`config.mk`:
```
export PLATFORM = ihp-sg13g2
export DESIGN_NAME = color_poll_scheduler
export DESIGN_NICKNAME = d
export VERILOG_FILES = /design/src/rtl/color_sensor_pkg.sv /design/src/rtl/poll_period_timer.sv /design/src/rtl/color_poll_scheduler.sv
export SDC_FILE = /design/constraint.sdc
export NUM_CORES = 1
export LEC_CHECK = 0
export BUFFER_PORTS_ARGS = -buffer_cell sg13g2_buf_1
export CORE_MARGIN = 30
export CORE_UTILIZATION = 50
export CTS_BUF_LIST = sg13g2_buf_4 sg13g2_buf_8
export DETAILED_ROUTE_END_ITERATION = 10
export PLACE_DENSITY = 0.77
export SLEW_MARGIN = 20
export SYNTH_ARGS = -nofsm -noshare
export SYNTH_HDL_FRONTEND = slang
export SYNTH_HIERARCHICAL = 1
export SYNTH_SLANG_ARGS = --single-unit
```
`constraint.sdc`:
```
create_clock -name clk -period 5.9 [get_ports clk]
set_clock_uncertainty 0.2 [all_clocks]
set_input_delay 1.18 -clock clk [delete_from_list [all_inputs] [get_ports clk]]
set_output_delay 1.18 -clock clk [all_outputs]
set_load 0.01 [all_outputs]
```
`src/rtl/color_sensor_pkg.sv`:
```
// Shared definitions for the colour-sensor polling datapath.
//   state_t      : poll scheduler FSM states
//   CH_*         : channel index constants (0=clear .. 4=infrared)
//   DEF_*        : default widths/counts used by the scheduler parameters
//   ch_addr()    : sensor sub-address of a channel (8-bit modulo arithmetic)
package color_sensor_pkg;

  localparam int DEF_REG_WIDTH = 16;
  localparam int DEF_CH_NUM    = 5;

  localparam int CH_CLEAR    = 0;
  localparam int CH_RED      = 1;
  localparam int CH_GREEN    = 2;
  localparam int CH_BLUE     = 3;
  localparam int CH_INFRARED = 4;

  typedef enum logic [2:0] {
    IDLE        = 3'd0,
    SELECT      = 3'd1,
    REQ         = 3'd2,
    WAIT_ACK    = 3'd3,
    WAIT_PERIOD = 3'd4
  } state_t;

  // Channel i lives at base + 2*i; the sum wraps at 8 bits.
  function automatic logic [7:0] ch_addr(input logic [7:0] base, input logic [7:0] idx);
    return base + {idx[6:0], 1'b0};
  endfunction

endpackage

```
`src/rtl/poll_period_timer.sv`:
```
// Loadable down-counter that paces the idle gap between polling rounds.
//   clk, rst  : clock, asynchronous active-high reset
//   load      : load load_val into the counter (has priority over counting)
//   load_val  : value to load
//   expired   : 1 while the counter is at zero
// The counter decrements every cycle until it reaches zero, then holds.
module poll_period_timer #(
  parameter int PERIOD_WIDTH = 16
) (
  input  logic                    clk,
  input  logic                    rst,
  input  logic                    load,
  input  logic [PERIOD_WIDTH-1:0] load_val,
  output logic                    expired
);

  logic [PERIOD_WIDTH-1:0] r_count;

  always_ff @(posedge clk or posedge rst) begin
    if (rst) begin
      r_count <= '0;
    end else if (load) begin
      r_count <= load_val;
    end else if (r_count != '0) begin
      r_count <= r_count - 1'b1;
    end
  end

  assign expired = (r_count == '0);

endmodule

```
`src/rtl/color_poll_scheduler.sv`:
```
// Round-robin poll scheduler for the colour sensor.
// Walks the enabled channels, issues one read per channel to the I2C master
// over a req/ack handshake, retries NACKed reads, and publishes results.
//   clk, rst      : clock, asynchronous active-high reset
//   cfg_power_on  : polling enable
//   cfg_ch_en     : per-channel enable, sampled at each round start
//   cfg_period    : idle countdown between rounds
//   i2c_req/addr  : read request and sensor sub-address to the I2C master
//   i2c_ack/nack  : transaction done / sensor NACKed (valid with ack)
//   i2c_rdata     : read data, valid with ack when nack=0
//   ch_data       : latest word per channel (slot i at [REG_WIDTH*i +: REG_WIDTH])
//   ch_valid      : one-cycle update strobe per channel
//   round_done    : one-cycle pulse at the end of each round
//   bsy           : round in progress (SELECT, REQ, WAIT_ACK)
//   nack          : one-cycle pulse when a channel is dropped after retries
module color_poll_scheduler
  import color_sensor_pkg::*;
#(
  parameter int          REG_WIDTH    = DEF_REG_WIDTH,
  parameter int          CH_NUM       = DEF_CH_NUM,
  parameter int          PERIOD_WIDTH = 16,
  parameter logic [7:0]  ADDR_BASE    = 8'h14,
  parameter int          MAX_RETRY    = 2
) (
  input  logic                        clk,
  input  logic                        rst,
  input  logic                        cfg_power_on,
  input  logic [CH_NUM-1:0]           cfg_ch_en,
  input  logic [PERIOD_WIDTH-1:0]     cfg_period,
  output logic                        i2c_req,
  output logic [7:0]                  i2c_addr,
  input  logic                        i2c_ack,
  input  logic                        i2c_nack,
  input  logic [REG_WIDTH-1:0]        i2c_rdata,
  output logic [CH_NUM*REG_WIDTH-1:0] ch_data,
  output logic [CH_NUM-1:0]           ch_valid,
  output logic                        round_done,
  output logic                        bsy,
  output logic                        nack
);

  // Index must be able to hold CH_NUM (one past the last channel).
  localparam int IDX_W   = $clog2(CH_NUM + 1);
  localparam int RETRY_W = (MAX_RETRY < 1) ? 1 : $clog2(MAX_RETRY + 1);

  state_t               r_state;
  state_t               w_state_next;
  logic [CH_NUM-1:0]    r_en;
  logic [IDX_W-1:0]     r_idx;
  logic [RETRY_W-1:0]   r_retry;
  logic                 r_drop;
  logic                 r_req;
  logic [7:0]           r_addr;
  logic                 r_round_done;
  logic                 r_nack;
  logic [REG_WIDTH-1:0] r_slot  [CH_NUM];
  logic                 r_valid [CH_NUM];

  logic                 w_found;
  logic [IDX_W-1:0]     w_found_idx;
  logic                 w_expired;
  logic                 w_start;
  logic                 w_load;
  logic                 w_round_done;
  logic                 w_pick;
  logic                 w_issue;
  logic                 w_take;
  logic                 w_retry;
  logic                 w_give_up;
  logic                 w_discard;

  // Lowest enabled channel at or above the current index; descending scan so
  // the last hit wins, which is the lowest index.
  always_comb begin
    w_found     = 1'b0;
    w_found_idx = '0;
    for (int i = CH_NUM - 1; i >= 0; i--) begin
      if (r_en[i] && (IDX_W'(i) >= r_idx)) begin
        w_found     = 1'b1;
        w_found_idx = IDX_W'(i);
      end
    end
  end

  poll_period_timer #(
    .PERIOD_WIDTH (PERIOD_WIDTH)
  ) u_timer (
    .clk      (clk),
    .rst      (rst),
    .load     (w_load),
    .load_val (cfg_period),
    .expired  (w_expired)
  );

  always_ff @(posedge clk or posedge rst) begin
    if (rst) begin
      r_state <= IDLE;
    end else begin
      r_state <= w_state_next;
    end
  end

  always_comb begin
    w_state_next = r_state;
    w_start      = 1'b0;
    w_load       = 1'b0;
    w_round_done = 1'b0;
    w_pick       = 1'b0;
    w_issue      = 1'b0;
    w_take       = 1'b0;
    w_retry      = 1'b0;
    w_give_up    = 1'b0;
    w_discard    = 1'b0;
    unique case (r_state)
      IDLE: begin
        if (cfg_power_on) begin
          w_start      = 1'b1;
          w_state_next = SELECT;
        end
      end
      SELECT: begin
        if (!cfg_power_on) begin
          w_state_next = IDLE;
        end else if (w_found) begin
          w_pick       = 1'b1;
          w_state_next = REQ;
        end else begin
          w_round_done = 1'b1;
          w_load       = 1'b1;
          w_state_next = WAIT_PERIOD;
        end
      end
      REQ: begin
        if (!cfg_power_on) begin
          w_state_next = IDLE;
        end else begin
          w_issue      = 1'b1;
          w_state_next = WAIT_ACK;
        end
      end
      WAIT_ACK: begin
        // An in-flight transaction always runs to its ack; a power-off seen
        // at any point while waiting turns the result into a discard.
        if (i2c_ack) begin
          if (r_drop || !cfg_power_on) begin
            w_discard    = 1'b1;
            w_state_next = IDLE;
          end else if (!i2c_nack) begin
            w_take       = 1'b1;
            w_state_next = SELECT;
          end else if (r_retry < RETRY_W'(MAX_RETRY)) begin
            w_retry      = 1'b1;
            w_state_next = REQ;
          end else begin
            w_give_up    = 1'b1;
            w_state_next = SELECT;
          end
        end
      end
      WAIT_PERIOD: begin
        if (!cfg_power_on) begin
          w_state_next = IDLE;
        end else if (w_expired) begin
          w_start      = 1'b1;
          w_state_next = SELECT;
        end
      end
      default: begin
        w_state_next = IDLE;
      end
    endcase
  end

  always_ff @(posedge clk or posedge rst) begin
    if (rst) begin
      r_en         <= '0;
      r_idx        <= '0;
      r_retry      <= '0;
      r_drop       <= 1'b0;
      r_req        <= 1'b0;
      r_addr       <= '0;
      r_round_done <= 1'b0;
      r_nack       <= 1'b0;
    end else begin
      r_round_done <= w_round_done;
      r_nack       <= w_give_up;

      if (w_start) begin
        r_en  <= cfg_ch_en;
        r_idx <= '0;
      end else if (w_pick) begin
        r_idx <= w_found_idx;
      end else if (w_take || w_give_up) begin
        r_idx <= r_idx + 1'b1;
      end

      // Address is fixed at channel selection and reused for retries.
      if (w_pick) begin
        r_addr <= ch_addr(ADDR_BASE, 8'(w_found_idx));
      end

      if (w_issue) begin
        r_req <= 1'b1;
      end else if ((r_state == WAIT_ACK) && i2c_ack) begin
        r_req <= 1'b0;
      end

      if (w_retry) begin
        r_retry <= r_retry + 1'b1;
      end else if (w_take || w_give_up || w_discard || w_start) begin
        r_retry <= '0;
      end

      if ((r_state == WAIT_ACK) && !i2c_ack && !cfg_power_on) begin
        r_drop <= 1'b1;
      end else if (r_state != WAIT_ACK || i2c_ack) begin
        r_drop <= 1'b0;
      end
    end
  end

  genvar gi;
  generate
    for (gi = 0; gi < CH_NUM; gi++) begin : g_slot
      always_ff @(posedge clk or posedge rst) begin
        if (rst) begin
          r_slot[gi]  <= '0;
          r_valid[gi] <= 1'b0;
        end else begin
          r_valid[gi] <= w_take && (r_idx == IDX_W'(gi));
          if (w_take && (r_idx == IDX_W'(gi))) begin
            r_slot[gi] <= i2c_rdata;
          end
        end
      end
      assign ch_data[gi*REG_WIDTH +: REG_WIDTH] = r_slot[gi];
      assign ch_valid[gi]                       = r_valid[gi];
    end
  endgenerate

  assign i2c_req    = r_req;
  assign i2c_addr   = r_addr;
  assign round_done = r_round_done;
  assign nack       = r_nack;
  assign bsy        = (r_state == SELECT) || (r_state == REQ) || (r_state == WAIT_ACK);

endmodule
```
`ihp-sg13g2_excerpts/config.mk`:
```
# Some lines of ihp-sg13g2/config.mk
# A value set with ?= is a default, which the design's own settings replace.
export DONT_USE_CELLS += \
sg13g2_lgcp_1 \
sg13g2_sighold \
sg13g2_slgcp_1 \
sg13g2_dfrbp_2
export CORE_MARGIN ?= 17.5
export PLACE_DENSITY ?= 0.65
export MIN_ROUTING_LAYER    ?= Metal2
export MAX_ROUTING_LAYER    ?= Metal5
```
`ihp-sg13g2_excerpts/tech.lef`:
```
# Some lines of ihp-sg13g2/lef/sg13g2_tech.lef
LAYER Metal2
  TYPE ROUTING ;
  DIRECTION VERTICAL ;
  PITCH 0.48 ;
  WIDTH 0.20 ;
END Metal2
LAYER Metal3
  TYPE ROUTING ;
  DIRECTION HORIZONTAL ;
  PITCH 0.42 ;
  WIDTH 0.20 ;
END Metal3
LAYER Metal4
  TYPE ROUTING ;
  DIRECTION VERTICAL ;
  PITCH 0.48 ;
  WIDTH 0.20 ;
END Metal4
LAYER Metal5
  TYPE ROUTING ;
  DIRECTION HORIZONTAL ;
  PITCH 0.42 ;
  WIDTH 0.20 ;
END Metal5
# Some lines of ihp-sg13g2/lef/sg13g2_stdcell.lef
SITE CoreSite
  CLASS CORE ;
  SIZE 0.48 BY 3.78 ;
END CoreSite
```
`ihp-sg13g2_excerpts/setRC.tcl`:
```
# Some lines of ihp-sg13g2/setRC.tcl
# kohm/um and pF/um, for estimates until the routed wires are extracted.
set_layer_rc -layer Metal2 -resistance 2.53519E-03 -capacitance 1.69121E-04
set_layer_rc -layer Metal3 -resistance 1.54329E-03 -capacitance 1.82832E-04
set_layer_rc -layer Metal4 -resistance 6.31424E-04 -capacitance 1.66454E-04
set_layer_rc -layer Metal5 -resistance 6.84051E-04 -capacitance 8.57431E-05
set_wire_rc -signal -resistance 2.07259E-03 -capacitance 1.73072E-04
set_wire_rc -clock -resistance 2.48603E-03 -capacitance 1.44812E-04
```
`ihp-sg13g2_excerpts/cells.lib`:
```
/* An excerpt, not the whole library; the values are those that the flow read. Cells: for some kinds
   of gate, the type with the most total area after synthesis of the first run. Some cells of the
   worst setup path after layout of the first run are included. Delay tables are given for some arcs
   of that path, cut to the rows and columns near its slews and loads. Where several tables fit an
   arc's edges, the slowest sets its delay; tables that set no delay on this path are left out.
   Further tables are examples, with their first few index points only. Everything else is left out.
   */
/* ihp-sg13g2/lib/sg13g2_stdcell_typ_1p20V_25C.lib */
library (sg13g2_stdcell_typ_1p20V_25C) {
  delay_model : table_lookup;
  capacitive_load_unit (1,pf);
  leakage_power_unit : "1pW";
  time_unit : "1ns";
  voltage_unit : "1V";
  input_threshold_pct_fall : 50;
  input_threshold_pct_rise : 50;
  nom_temperature : 25;
  nom_voltage : 1.2;
  output_threshold_pct_fall : 50;
  output_threshold_pct_rise : 50;
  slew_lower_threshold_pct_fall : 20;
  slew_lower_threshold_pct_rise : 20;
  slew_upper_threshold_pct_fall : 80;
  slew_upper_threshold_pct_rise : 80;
  operating_conditions (sg13g2_stdcell_typ_1p20V_25C) {
    process : 1;
    temperature : 25;
    voltage : 1.2;
  }
  power_lut_template (POWER_7x7ds1) {
    variable_1 : input_transition_time;
    variable_2 : total_output_net_capacitance;
  }
  lu_table_template (TIMING_DELAY_7x7ds1) {
    variable_1 : input_net_transition;
    variable_2 : total_output_net_capacitance;
  }
  power_lut_template (passive_POWER_7x1ds1) {
    variable_1 : input_transition_time;
  }
  cell (sg13g2_a221oi_1) {
    area : 14.5152;
    cell_leakage_power : 157.856;
    pin (Y) {
      direction : "output";
      function : "!((A1*A2)+(B1*B2)+C1)";
    }
    pin (A1) {
      direction : "input";
      capacitance : 0.00296655;
    }
    pin (A2) {
      direction : "input";
      capacitance : 0.00300247;
    }
    pin (B1) {
      direction : "input";
      capacitance : 0.00292453;
    }
    pin (B2) {
      direction : "input";
      capacitance : 0.00302059;
    }
    pin (C1) {
      direction : "input";
      capacitance : 0.0028559;
    }
  }
  cell (sg13g2_and2_1) {
    area : 9.072;
    pin (X) {
      direction : "output";
      function : "(A*B)";
      timing () {
        related_pin : "B";
        timing_sense : positive_unate;
        timing_type : combinational;
        cell_rise (TIMING_DELAY_7x7ds1) {
          index_1 ("0.0186, 0.0966, 0.174");
          index_2 ("0.001, 0.0234");
          values ( \
            "0.0708644, 0.139707", \
            "0.101782, 0.171414", \
            "0.12286, 0.19369" \
          );
        }
      }
    }
    pin (A) {
      direction : "input";
      capacitance : 0.00254256;
    }
    pin (B) {
      direction : "input";
      capacitance : 0.00253612;
    }
  }
  cell (sg13g2_buf_1) {
    area : 7.2576;
    pin (X) {
      direction : "output";
      function : "A";
      timing () {
        related_pin : "A";
        timing_sense : positive_unate;
        timing_type : combinational;
        cell_rise (TIMING_DELAY_7x7ds1) {
          index_1 ("0.0186, 0.0966, 0.174, 0.3294, 0.6408");
          index_2 ("0.001, 0.0234, 0.039, 0.0648");
          values ( \
            "0.0497009, 0.115315, 0.158891, 0.230819", \
            "0.0829743, 0.149228, 0.192875, 0.26469", \
            "0.103788, 0.170779, 0.214343, 0.286279", \
            "0.132908, 0.202704, 0.246186, 0.317797", \
            "0.172056, 0.249008, 0.292117, 0.363637" \
          );
        }
      }
    }
    pin (A) {
      direction : "input";
      capacitance : 0.00226339;
    }
  }
  cell (sg13g2_dfrbpq_1) {
    area : 48.9888;
    cell_leakage_power : 510.516;
    pin (Q) {
      direction : "output";
      function : "IQ";
    }
    pin (CLK) {
      direction : "input";
      capacitance : 0.00276968;
      internal_power () {
        rise_power (passive_POWER_7x1ds1) {
          index_1 ("0.0186, 0.0966, 0.174");
          values ( \
            "0.0110468, 0.0106605, 0.0106869" \
          );
        }
      }
    }
    pin (D) {
      direction : "input";
      capacitance : 0.00141962;
    }
    pin (RESET_B) {
      direction : "input";
      capacitance : 0.00508666;
    }
    ff (IQ,IQN) {
      clear : "RESET_B'";
      clocked_on : "CLK";
      next_state : "D";
    }
  }
  cell (sg13g2_mux2_1) {
    area : 18.144;
    cell_leakage_power : 246.339;
    pin (X) {
      direction : "output";
      function : "(!S*A0)+(S*A1)";
      internal_power () {
        related_pin : "S";
        rise_power (POWER_7x7ds1) {
          index_1 ("0.0186, 0.0966, 0.174");
          index_2 ("0.001, 0.0234");
          values ( \
            "0.00907677, 0.00945737", \
            "0.00898543, 0.00934673", \
            "0.00895423, 0.00924473" \
          );
        }
      }
    }
    pin (A0) {
      direction : "input";
      capacitance : 0.00278055;
    }
    pin (A1) {
      direction : "input";
      capacitance : 0.00288461;
    }
    pin (S) {
      direction : "input";
      capacitance : 0.00505031;
    }
  }
  cell (sg13g2_mux2_2) {
    area : 19.9584;
    pin (X) {
      direction : "output";
      function : "(!S*A0)+(S*A1)";
      timing () {
        related_pin : "S";
        timing_sense : negative_unate;
        timing_type : combinational;
        when : "(A0 * !A1)";
        cell_fall (TIMING_DELAY_7x7ds1) {
          index_1 ("0.174, 0.3294");
          index_2 ("0.001, 0.0468");
          values ( \
            "0.214624, 0.293276", \
            "0.245266, 0.323874" \
          );
        }
      }
    }
    pin (A0) {
      direction : "input";
      capacitance : 0.00277208;
    }
    pin (A1) {
      direction : "input";
      capacitance : 0.00287527;
    }
    pin (S) {
      direction : "input";
      capacitance : 0.00504218;
    }
  }
  cell (sg13g2_nand3_1) {
    area : 9.072;
    pin (Y) {
      direction : "output";
      function : "!(A*B*C)";
      timing () {
        related_pin : "C";
        timing_sense : negative_unate;
        timing_type : combinational;
        cell_fall (TIMING_DELAY_7x7ds1) {
          index_1 ("0.0186, 0.0966, 0.174");
          index_2 ("0.0234, 0.039, 0.0648, 0.108");
          values ( \
            "0.192513, 0.285443, 0.439264, 0.696317", \
            "0.223763, 0.317191, 0.471129, 0.728545", \
            "0.250183, 0.344842, 0.499122, 0.756678" \
          );
        }
      }
    }
    pin (A) {
      direction : "input";
      capacitance : 0.00287977;
    }
    pin (B) {
      direction : "input";
      capacitance : 0.00300949;
    }
    pin (C) {
      direction : "input";
      capacitance : 0.00297917;
    }
  }
  cell (sg13g2_nor2_1) {
    area : 7.2576;
    cell_leakage_power : 82.9235;
    pin (Y) {
      direction : "output";
      function : "!(A+B)";
    }
    pin (A) {
      direction : "input";
      capacitance : 0.00304068;
    }
    pin (B) {
      direction : "input";
      capacitance : 0.00291906;
    }
  }
  cell (sg13g2_nor4_2) {
    area : 21.7728;
    pin (Y) {
      direction : "output";
      function : "!(A+B+C+D)";
      timing () {
        related_pin : "C";
        timing_sense : negative_unate;
        timing_type : combinational;
        cell_rise (TIMING_DELAY_7x7ds1) {
          index_1 ("0.3294, 0.6408");
          index_2 ("0.001, 0.0468");
          values ( \
            "0.153907, 0.466131", \
            "0.184139, 0.555214" \
          );
        }
      }
    }
    pin (A) {
      direction : "input";
      capacitance : 0.00575888;
    }
    pin (B) {
      direction : "input";
      capacitance : 0.00571716;
    }
    pin (C) {
      direction : "input";
      capacitance : 0.00567206;
    }
    pin (D) {
      direction : "input";
      capacitance : 0.00553397;
    }
  }
  cell (sg13g2_o21ai_1) {
    area : 9.072;
    cell_leakage_power : 126.64;
    pin (Y) {
      direction : "output";
      function : "!((A1+A2)*B1)";
    }
    pin (A1) {
      direction : "input";
      capacitance : 0.00337155;
    }
    pin (A2) {
      direction : "input";
      capacitance : 0.0033406;
    }
    pin (B1) {
      direction : "input";
      capacitance : 0.00320963;
    }
  }
}
```
### Cells and area after synthesis of the first run, for the excerpt's cell types

Cells by type:

| cell | count | area of all instances (um^2) |
|---|---|---|
| dfrbpq_1 | 122 | 5976.6 |
| mux2_1 | 81 | 1469.7 |
| nor2_1 | 29 | 210.5 |
| mux2_2 | 7 | 139.7 |
| o21ai_1 | 15 | 136.1 |
| a221oi_1 | 9 | 130.6 |
| buf_1 | 10 | 72.6 |
| nor4_2 | 2 | 43.5 |
| and2_1 | 3 | 27.2 |
| nand3_1 | 3 | 27.2 |
| types not in the excerpt (25) | 131 | 1371.5 |
| all cells | 412 | 9605.2 |

### Worst setup path after layout of the first run, arc by arc

With extracted wires. A load is pins plus wire; the timer also models wire resistance, so a delay can differ from the table's value at that load.

| start of the path | value |
|---|---|
| path type | in2reg |
| input arrival | 1.1800 ns |

Arc by arc:

| cell | pins | transitions | wire delay to the input (ns) | input slew (ns) | load capacitance (pF) | arc delay (ns) |
|---|---|---|---|---|---|---|
| buf_1 | A to X | rise to rise | 0.0000 | 0.0001 | 0.0158 | 0.0848 |
| and2_1 | B to X | rise to rise | 0.0002 | 0.0715 | 0.0110 | 0.1229 |
| nand3_1 | C to Y | rise to fall | 0.0001 | 0.0589 | 0.0406 | 0.3105 |
| nor4_2 | C to Y | fall to rise | 0.0012 | 0.3474 | 0.0388 | 0.4154 |
| buf_1 | A to X | rise to rise | 0.0004 | 0.3944 | 0.0350 | 0.2442 |
| buf_1 | A to X | rise to rise | 0.0006 | 0.1496 | 0.0474 | 0.2308 |
| mux2_2 | S to X | rise to fall | 0.0007 | 0.1981 | 0.0036 | 0.2239 |

| end of the path | value |
|---|---|
| arrival time | 2.8157 ns |
| data required time | 6.0010 ns |
| path slack | 3.1853 ns |

==> run metrics, run 1 <==
CP Class primary input to flop; chip width 198.6 µm; status complete, but fails checks; Metal2 usage 17.45%; Top Family by Delay on Critical Path simple AND/OR/NAND/NOR gates; gr usage total 6.948%; first-pass GRT wire length 30430 µm; Bufs and invs on worst path 3; dpl hpwl 16190 µm; synth cell count leaders dfrbpq_1, mux2_1, nor2_1; hold depth 1; Metal4 Track Usage GR 0%; Ys Warns 4; synthesized area per cell 23.31 µm²; pre-CTS WS 2.731 ns; final hold vios 0; post-route ant nets 0; failing checks fanout limit; First-pass DRT Iterations 4; flops & latches, synth 122; normalized max-slew margin 83.33%; Port Buffers 134; Post-synth top flop dfrbpq_1; count leader, synth dfrbpq_1; pin count of the biggest net entering global routing 17; Hold Crit Class flop to flop; GRT busiest layer Metal2; CP endpoint kind flop; worst path cell trace buf_1 > and2_1 > nand3_1 > nor4_2 > buf_1 > buf_1 > mux2_2; CP Max Fanout 8; R2R cell count 6; setup slack after layout 3.185 ns; WP data arrival 2.82 ns; initial core utilization 51.06%; Layout Utilization 61.01%; grt total ovfl 0; HP Start i2c_addr[4]$_DFFE_PP0P_; PostCTS Resize Cnt 0; top cell type by total area after synthesis dfrbpq_1; reg-to-reg endpoint ch_data[44]$_DFFE_PP0P_; Req. time, crit path 6.00 ns; later-pin clock latency in the skew report 0.42 ns; cell at the root of the clock tree buf_4; post-CTS setup buffers 0; Max Transition Viols Final 0; area grow syn2layout 19.49%; RR Startpoint r_state[1]$_DFFE_PP0P_; Nets 657; Setup TNS 0 ns; CTS clk-pin slew, worst paths 0.03 ns; tap cells 0; reg2reg setup slack 3.71 ns; antenna violations before repair 0; Max Freq 368.4 MHz; vias per cell 6.040; hold_buf cts 0; layout cell share with drive strength beyond 1 10.34%; DR vias 3739; placed instance area 10590 µm²; CTS tree done; TritonCTS Buffers 49; Peak VDD IR 2394 µV; Metal3 usage 11.03%; Mapped Area 9605 µm²; Pleak 526.8 nW; max-fanout violation count 1; Worst path slowest cell nor4_2; Final setup viols 0; cell mode on critical path buf_1; sequential-to-total area share from yosys stat 62.22%; power per cell area 238.8 nW/µm²; area of the core 18810 µm²; routability cong. 0.5511; Design Area, Final 11480 µm²; Die Area 39440 µm²; Synth Instances 412; Crit. path cell count 7; antenna fix cells 0; RSZ-0062 raised after global routing no; Hold Path End i2c_addr[4]$_DFFE_PP0P_; number of global-route vias before repair 4056; Worst setup SP type primary input; First DRT Iteration DRCs 190; final clock period utilization by the worst path 46.01%; FILL cells 933; Core Rows 36; Unique masters post-synth 35; CTS Buffer Depth 3; Total Wirelength 20530 µm; io pins 139; Final min period 2.715 ns; Die Y 198.6 µm; H-Tree Depth 5; Slew @ Worst Pin 0.4181 ns; share of the synthesized area in the top cell type 62.22%; Crit path largest cell delay 0.42 ns; cells taking the most area after synthesis dfrbpq_1, mux2_1, nor2_1, mux2_2, o21ai_1; max_cap viols 0; wire length per cell 33.16 µm; clk sink count 122; DRC Markers 0; Hold Slack 0.08920 ns
-- power breakdown --
group / switching, mW / internal, mW / total [mW]
clock: 0.244 / 0.405 / 0.649
sequential: 0.116 / 1.48 / 1.59
combinational: 0.255 / 0.245 / 0.500
total: 0.615 / 2.13 / 2.74
-- layout by cell type (no fill, tap or decap), types with 2 or more instances in the layout --
master      n
buf_1     169
dfrbpq_1  122
mux2_1     81
buf_4      33
nor2_1     29
inv_1      21
nand2_1    17
buf_8      16
o21ai_1    15
nor3_1     14
a21oi_1    10
nand2b_1    9
a221oi_1    9
xnor2_1     9
or2_1       7
nor2b_1     7
mux2_2      7
nor4_1      6
a22oi_1     5
tielo       4
or4_1       4
and2_1      3
nand3_1     3
nand3b_1    3
and4_1      3
nor2b_2     2
nor4_2      2
nor3_2      2
or3_1       2
xor2_1      2
-- stage by stage --
stage,power (mW),cells
finish,2.741,619
global route,2.867,619
CTS,2.758,619
detailed placement,2.107,564
global placement,2.088,564
floorplan,1.905,415
-- sequential cells by signal, summed over array words and instances, names as in the netlist, 2 cells and up --
name             count
ch_data             80
ch_valid             5
i2c_addr             4
r_en                 5
r_idx                3
r_retry              2
r_state              3
u_timer/r_count     16
-- cells by family after synthesis --
group,count (synthesis),share of synthesized area (%)
simple gates,115,11.26
other cells,1,0.07556
xor+xnor,11,1.662
buf+inv,35,3.608
mux,88,16.76
flops,122,62.22
compound gates,40,4.418
-- cell type report --
cell class	count	area, µm²	share of cell area [%]
Tie cell	4	29.03	0.2529
Clock inverter	6	32.66	0.2845
Clock buffer	49	856.4	7.461
Inverter	15	81.65	0.7113
Sequential cell	122	5977	52.07
Timing Repair Buffer	169	1227	10.69
Multi-Input combinational cell	254	3275	28.53
-- worst max path at each step --
stage | start | to | slack [ns]
4_1_cts | i2c_ack | ch_data[44]$_DFFE_PP0P_ | 3.18
6_report | i2c_ack | ch_data[44]$_DFFE_PP0P_ | 3.19
2_1_floorplan | rst | ch_data[0]$_DFFE_PP0P_ | 2.49
3_3_place_gp | i2c_ack | ch_data[56]$_DFFE_PP0P_ | 2.84
5_1_grt | i2c_ack | ch_data[44]$_DFFE_PP0P_ | 3.07
3_5_place_dp | i2c_ack | ch_data[44]$_DFFE_PP0P_ | 2.73
-- routing by layer --
metal / routed length (µm) / vias up
Metal3: 9155 / 36
Metal2: 11260 / 1746
Metal5: 0 / -
Metal4: 108 / 0
Metal1: - / 1957
No activity file was read; power rests on OpenSTA's default activity.
==> run 2, diff against run 1 <==
--- a/config.mk
+++ b/config.mk
@@ -5,12 +5,13 @@
 export SDC_FILE = /design/constraint.sdc
 export NUM_CORES = 1
 export LEC_CHECK = 0
+export ABC_AREA = 1
 export BUFFER_PORTS_ARGS = -buffer_cell sg13g2_buf_1
 export CORE_MARGIN = 30
-export CORE_UTILIZATION = 50
+export CORE_UTILIZATION = 49
 export CTS_BUF_LIST = sg13g2_buf_4 sg13g2_buf_8
 export DETAILED_ROUTE_END_ITERATION = 10
-export PLACE_DENSITY = 0.77
+export PLACE_DENSITY = 0.79
 export SLEW_MARGIN = 20
 export SYNTH_ARGS = -nofsm -noshare
 export SYNTH_HDL_FRONTEND = slang
==> constraint.sdc (replaced) <==
create_clock -name clk -period 2.4 [get_ports clk]
set_clock_uncertainty 0.2 [all_clocks]
set_input_delay 0.48 -clock clk [delete_from_list [all_inputs] [get_ports clk]]
set_output_delay 0.48 -clock clk [all_outputs]
set_load 0.01 [all_outputs]
==> run metrics, run 2 <==
cell at the root of the clock tree buf_8; Req. time, crit path 2.37 ns; First-pass DRT Iterations 4; Ys Warns 4; area grow syn2layout 22.83%; Final Non-Filler Cells 727; PostCTS Resize Cnt 0; pin count of the biggest net entering global routing 17; count leader, synth dfrbpq_1; CP endpoint kind flop; DRC Markers 0; Pleak 562.3 nW; routability cong. 0.5715; Core Rows 37; Port Buffers 134; TritonCTS Buffers 49; antenna fix cells 0; Slew @ Worst Pin 0.2983 ns; Post-synth top flop dfrbpq_1; synthesized area per cell 18.92 µm²; normalized max-slew margin 88.10%; CTS Buffer Depth 3; Die Y 200.7 µm; Total Wirelength 21460 µm; FILL cells 972; H-Tree Depth 5; Synth Instances 513; synth cell count leaders dfrbpq_1, nand2_1, inv_1; gr usage total 7.174%; clk sink count 122; vias per cell 5.839; Final min period 2.051 ns; Die Area 40290 µm²; Nets 765; Hold Slack 0.07841 ns; post-CTS setup buffers 0; chip width 200.7 µm; max-fanout violation count 1; layout cell share with drive strength beyond 1 13.89%; Peak VDD IR 5036 µV; cells taking the most area after synthesis dfrbpq_1, nand2_1, o21ai_1, mux2_1, inv_1; initial core utilization 49.51%; max_cap viols 0; CTS tree done; Max Freq 487.6 MHz; Mapped Area 9705 µm²; leading cell type in the layout, fill and taps excluded buf_1; RSZ-0062 raised after global routing no; First DRT Iteration DRCs 197; Max Transition Viols Final 0; CP Class flop to flop; CTS clk-pin slew, worst paths 0.02 ns; grt total ovfl 0; wire length per cell 29.52 µm; first-pass GRT wire length 32250 µm; post-route ant nets 0; area of the core 19600 µm²; top cell type by total area after synthesis dfrbpq_1; Inst Count DP 672; io pins 139; Hold Crit Class flop to flop; Unique masters post-synth 30; power per cell area 595.9 nW/µm²; commonest non-fill, non-tap cells in the layout buf_1, dfrbpq_1, nand2_1, inv_1, buf_8; sequential-to-total area share from yosys stat 61.58%; CP Max Fanout 8; max FFs per register 80; later-pin clock latency in the skew report 0.29 ns; flops & latches, synth 122; Final setup viols 0; DR vias 4245; dpl hpwl 16800 µm; final hold vios 0; antenna violations before repair 0; tap cells 0; WP data arrival 2.03 ns; status complete, but fails checks; failing checks fanout limit; final clock period utilization by the worst path 85.45%; hold_buf cts 0; number of global-route vias before repair 4520; share of the synthesized area in the top cell type 61.58%; Setup TNS 0 ns; Worst setup SP type flop
[run 2: layer usage]
metal / GRT usage [%] / wire, µm
Metal2: 17.62 / 11180
Metal3: 11.62 / 9900
Metal4: 0.1001 / 374
Metal5: 0 / 1
[run 2: cell families after synthesis]
logic type | count (synthesis) | share of synthesized area (%)
AO/OA/AOI/OAI | 90 | 9.291
XOR/XNOR | 1 | 0.1496
buffers and inverters | 82 | 6.525
flip-flops | 122 | 61.58
multiplexers | 34 | 6.618
other | 1 | 0.07478
AND/OR/NAND/NOR | 183 | 15.76
[run 2: path summary, 6_finish.rpt]
kind | from | to | cells past startpoint | slack [ns]
min in group asynchronous | rst | round_done$_DFF_PP0_ | 2 | 0.25
hold / removal | i2c_addr[4]$_DFFE_PP0P_ | i2c_addr[4]$_DFFE_PP0P_ | 1 | 0.08
setup reg to reg | u_timer/r_count[0]$_DFFE_PP0P_ | r_en[4]$_DFFE_PP0P_ | 12 | 0.35
hold reg to reg | i2c_addr[4]$_DFFE_PP0P_ | i2c_addr[4]$_DFFE_PP0P_ | 1 | 0.08
max in group asynchronous | rst | r_drop$_DFFE_PP0P_ | 4 | 1.18
setup / recovery | u_timer/r_count[0]$_DFFE_PP0P_ | r_en[4]$_DFFE_PP0P_ | 12 | 0.35
[run 2: cell type report]
type / instances / area, µm² / share of cell area [%]
Tie cell: 4 / 29.03 / 0.2435
Multi-Input combinational cell: 308 / 3088 / 25.91
Clock buffer: 49 / 1156 / 9.696
Timing Repair Buffer: 179 / 1303 / 10.93
Inverter: 59 / 335.7 / 2.816
Sequential cell: 122 / 5977 / 50.14
Clock inverter: 6 / 32.66 / 0.2740
[run 2: critical path: stages (launching register included)]
cell      delay [ns]
dfrbpq_1        0.19
nor2_2          0.11
nand3_1         0.15
nor3_2          0.12
nand3_1         0.15
nor3_2          0.13
nand3_1         0.17
nor3_2          0.12
nand2_2         0.08
inv_1           0.06
o21ai_1         0.11
buf_1           0.17
mux2_1          0.16
[run 2: power breakdown]
part	switching, mW	internal (mW)
clock	0.681	1.50
sequential	0.226	3.56
combinational	0.661	0.479
total	1.57	5.54
[run 2: metrics by stage]
stage	cell area, µm²	setup slack, ns	total power [mW]	util, %
6_report	11920	0.3491	7.103	60.81
5_1_grt	11920	0.1330	7.408	60.81
4_1_cts	11920	0.3485	7.136	60.81
3_5_place_dp	10730	0.3511	4.942	54.75
3_3_place_gp	10730	0.4152	4.881	54.75
2_1_floorplan	9729	0.5844	4.478	-
==> run 3, diff against run 2 <==
--- a/config.mk
+++ b/config.mk
@@ -6,12 +6,12 @@
 export NUM_CORES = 1
 export LEC_CHECK = 0
 export ABC_AREA = 1
-export BUFFER_PORTS_ARGS = -buffer_cell sg13g2_buf_1
-export CORE_MARGIN = 30
-export CORE_UTILIZATION = 49
+export CORE_MARGIN = 20
+export CORE_UTILIZATION = 50
 export CTS_BUF_LIST = sg13g2_buf_4 sg13g2_buf_8
 export DETAILED_ROUTE_END_ITERATION = 10
-export PLACE_DENSITY = 0.79
+export DONT_BUFFER_PORTS = 1
+export PLACE_DENSITY = 0.71
 export SLEW_MARGIN = 20
 export SYNTH_ARGS = -nofsm -noshare
 export SYNTH_HDL_FRONTEND = slang
==> run metrics, run 3 (synthesis results as in run 2) <==
vias per cell 6.242; grt total ovfl 0; Worst setup SP type flop; CP Max Fanout 8; hold_buf cts 0; post-CTS setup buffers 0; leading cell type in the layout, fill and taps excluded dfrbpq_1; commonest non-fill, non-tap cells in the layout dfrbpq_1, nand2_1, inv_1, buf_8, o21ai_1; Setup TNS 0 ns; max FFs per register 80; status complete, but fails checks; antenna violations before repair 0; CP endpoint kind flop; Slew @ Worst Pin 0.2871 ns; max-fanout violation count 1; Total Wirelength 18780 µm; chip width 179.3 µm; CTS Buffer Depth 3; routability cong. 0.5223; Layout Utilization 58.19%; cell at the root of the clock tree buf_8; failing checks fanout limit; Die Y 179.3 µm; final clock period utilization by the worst path 85.30%; dpl hpwl 14540 µm; gr usage total 7.985%; PostCTS Resize Cnt 0; Final setup viols 0; pin count of the biggest net entering global routing 17; initial core utilization 51.41%; TritonCTS Buffers 49; Pleak 568.8 nW; Final Non-Filler Cells 595; RSZ-0062 raised after global routing no; H-Tree Depth 5; area of the core 18880 µm²; Core Rows 36; Crit path largest cell delay 0.19 ns; max_cap viols 0; normalized max-slew margin 88.55%; post-route ant nets 0; DRC Markers 0; Port Buffers 0; CTS tree done; Req. time, crit path 2.37 ns; worst path cell trace nor2_2 > nand3_1 > nor3_2 > nand3_1 > nor3_2 > nand3_1 > nor3_2 > nand2_2 > inv_1 > o21ai_1 > buf_1 > mux2_1; wire length per cell 31.56 µm; Max Transition Viols Final 0; Critical Path Start u_timer/r_count[0]$_DFFE_PP0P_; Final Power 6.892 mW; Die Area 32160 µm²; number of global-route vias before repair 3897; clk sink count 122; FILL cells 959; First-pass DRT Iterations 4; Hold Crit Class flop to flop; io pins 139; power per cell area 627.4 nW/µm²; Hold Slack 0.09449 ns; final hold vios 0; Worst path slowest cell dfrbpq_1; first-pass GRT wire length 28380 µm; DR vias 3714; area grow syn2layout 13.18%; antenna fix cells 0; CP Class flop to flop; tap cells 0; HP Start r_en[3]$_DFFE_PP0P_; CTS clk-pin slew, worst paths 0.02 ns; Max Freq 488.5 MHz; WP data arrival 2.02 ns; Peak VDD IR 3882 µV; Inst Count DP 540; RR Startpoint u_timer/r_count[0]$_DFFE_PP0P_; Final min period 2.047 ns; layout cell share with drive strength beyond 1 17.65%; later-pin clock latency in the skew report 0.30 ns; First DRT Iteration DRCs 158; Nets 633
-- run 3: cell type report --
cell class	instances	area, µm²	share of cell area (%)
Sequential cell	122	5977	54.41
Multi-Input combinational cell	308	3088	28.11
Clock buffer	49	1156	10.52
Timing Repair Buffer	47	366.5	3.337
Inverter	59	335.7	3.056
Clock inverter	6	32.66	0.2973
Tie cell	4	29.03	0.2643
-- run 3: per-layer routing --
layer,global-route usage (%),routed length [µm]
Metal5,0,3
Metal4,0.01425,275
Metal3,13.26,8863
Metal2,19.32,9638
-- run 3: worst max-delay path, delay by kind of cell (launching register included) --
kind / cells / cell delay (ns)
buffers and inverters: 2 / 0.24
AO/OA/AOI/OAI: 1 / 0.13
multiplexers: 1 / 0.16
flip-flops: 1 / 0.19
AND/OR/NAND/NOR: 8 / 1.02
-- run 3: worst paths after layout --
kind	end	slack, ns	cells past startpoint
worst max-delay path	r_en[0]$_DFFE_PP0P_	0.35	12
worst min-delay path	r_en[3]$_DFFE_PP0P_	0.09	2
worst max register to register	r_en[0]$_DFFE_PP0P_	0.35	12
worst min register to register	r_en[3]$_DFFE_PP0P_	0.09	2
max in group asynchronous	ch_valid[2]$_DFF_PP0_	1.26	4
min in group asynchronous	u_timer/r_count[8]$_DFFE_PP0P_	0.17	1
-- run 3: power breakdown --
group,internal (mW),switching (mW)
clock network,1.50,0.680
logic,0.360,0.419
registers,3.56,0.372
-- run 3: per-stage QoR --
step                      instance area [µm²]  setup slack, ns
final                                   10980           0.3528
after global routing                    10980           0.2131
after CTS                               10980           0.3398
after detailed placement                 9796           0.3490
after global placement                   9796           0.4086
after floorplan                          9729           0.5844
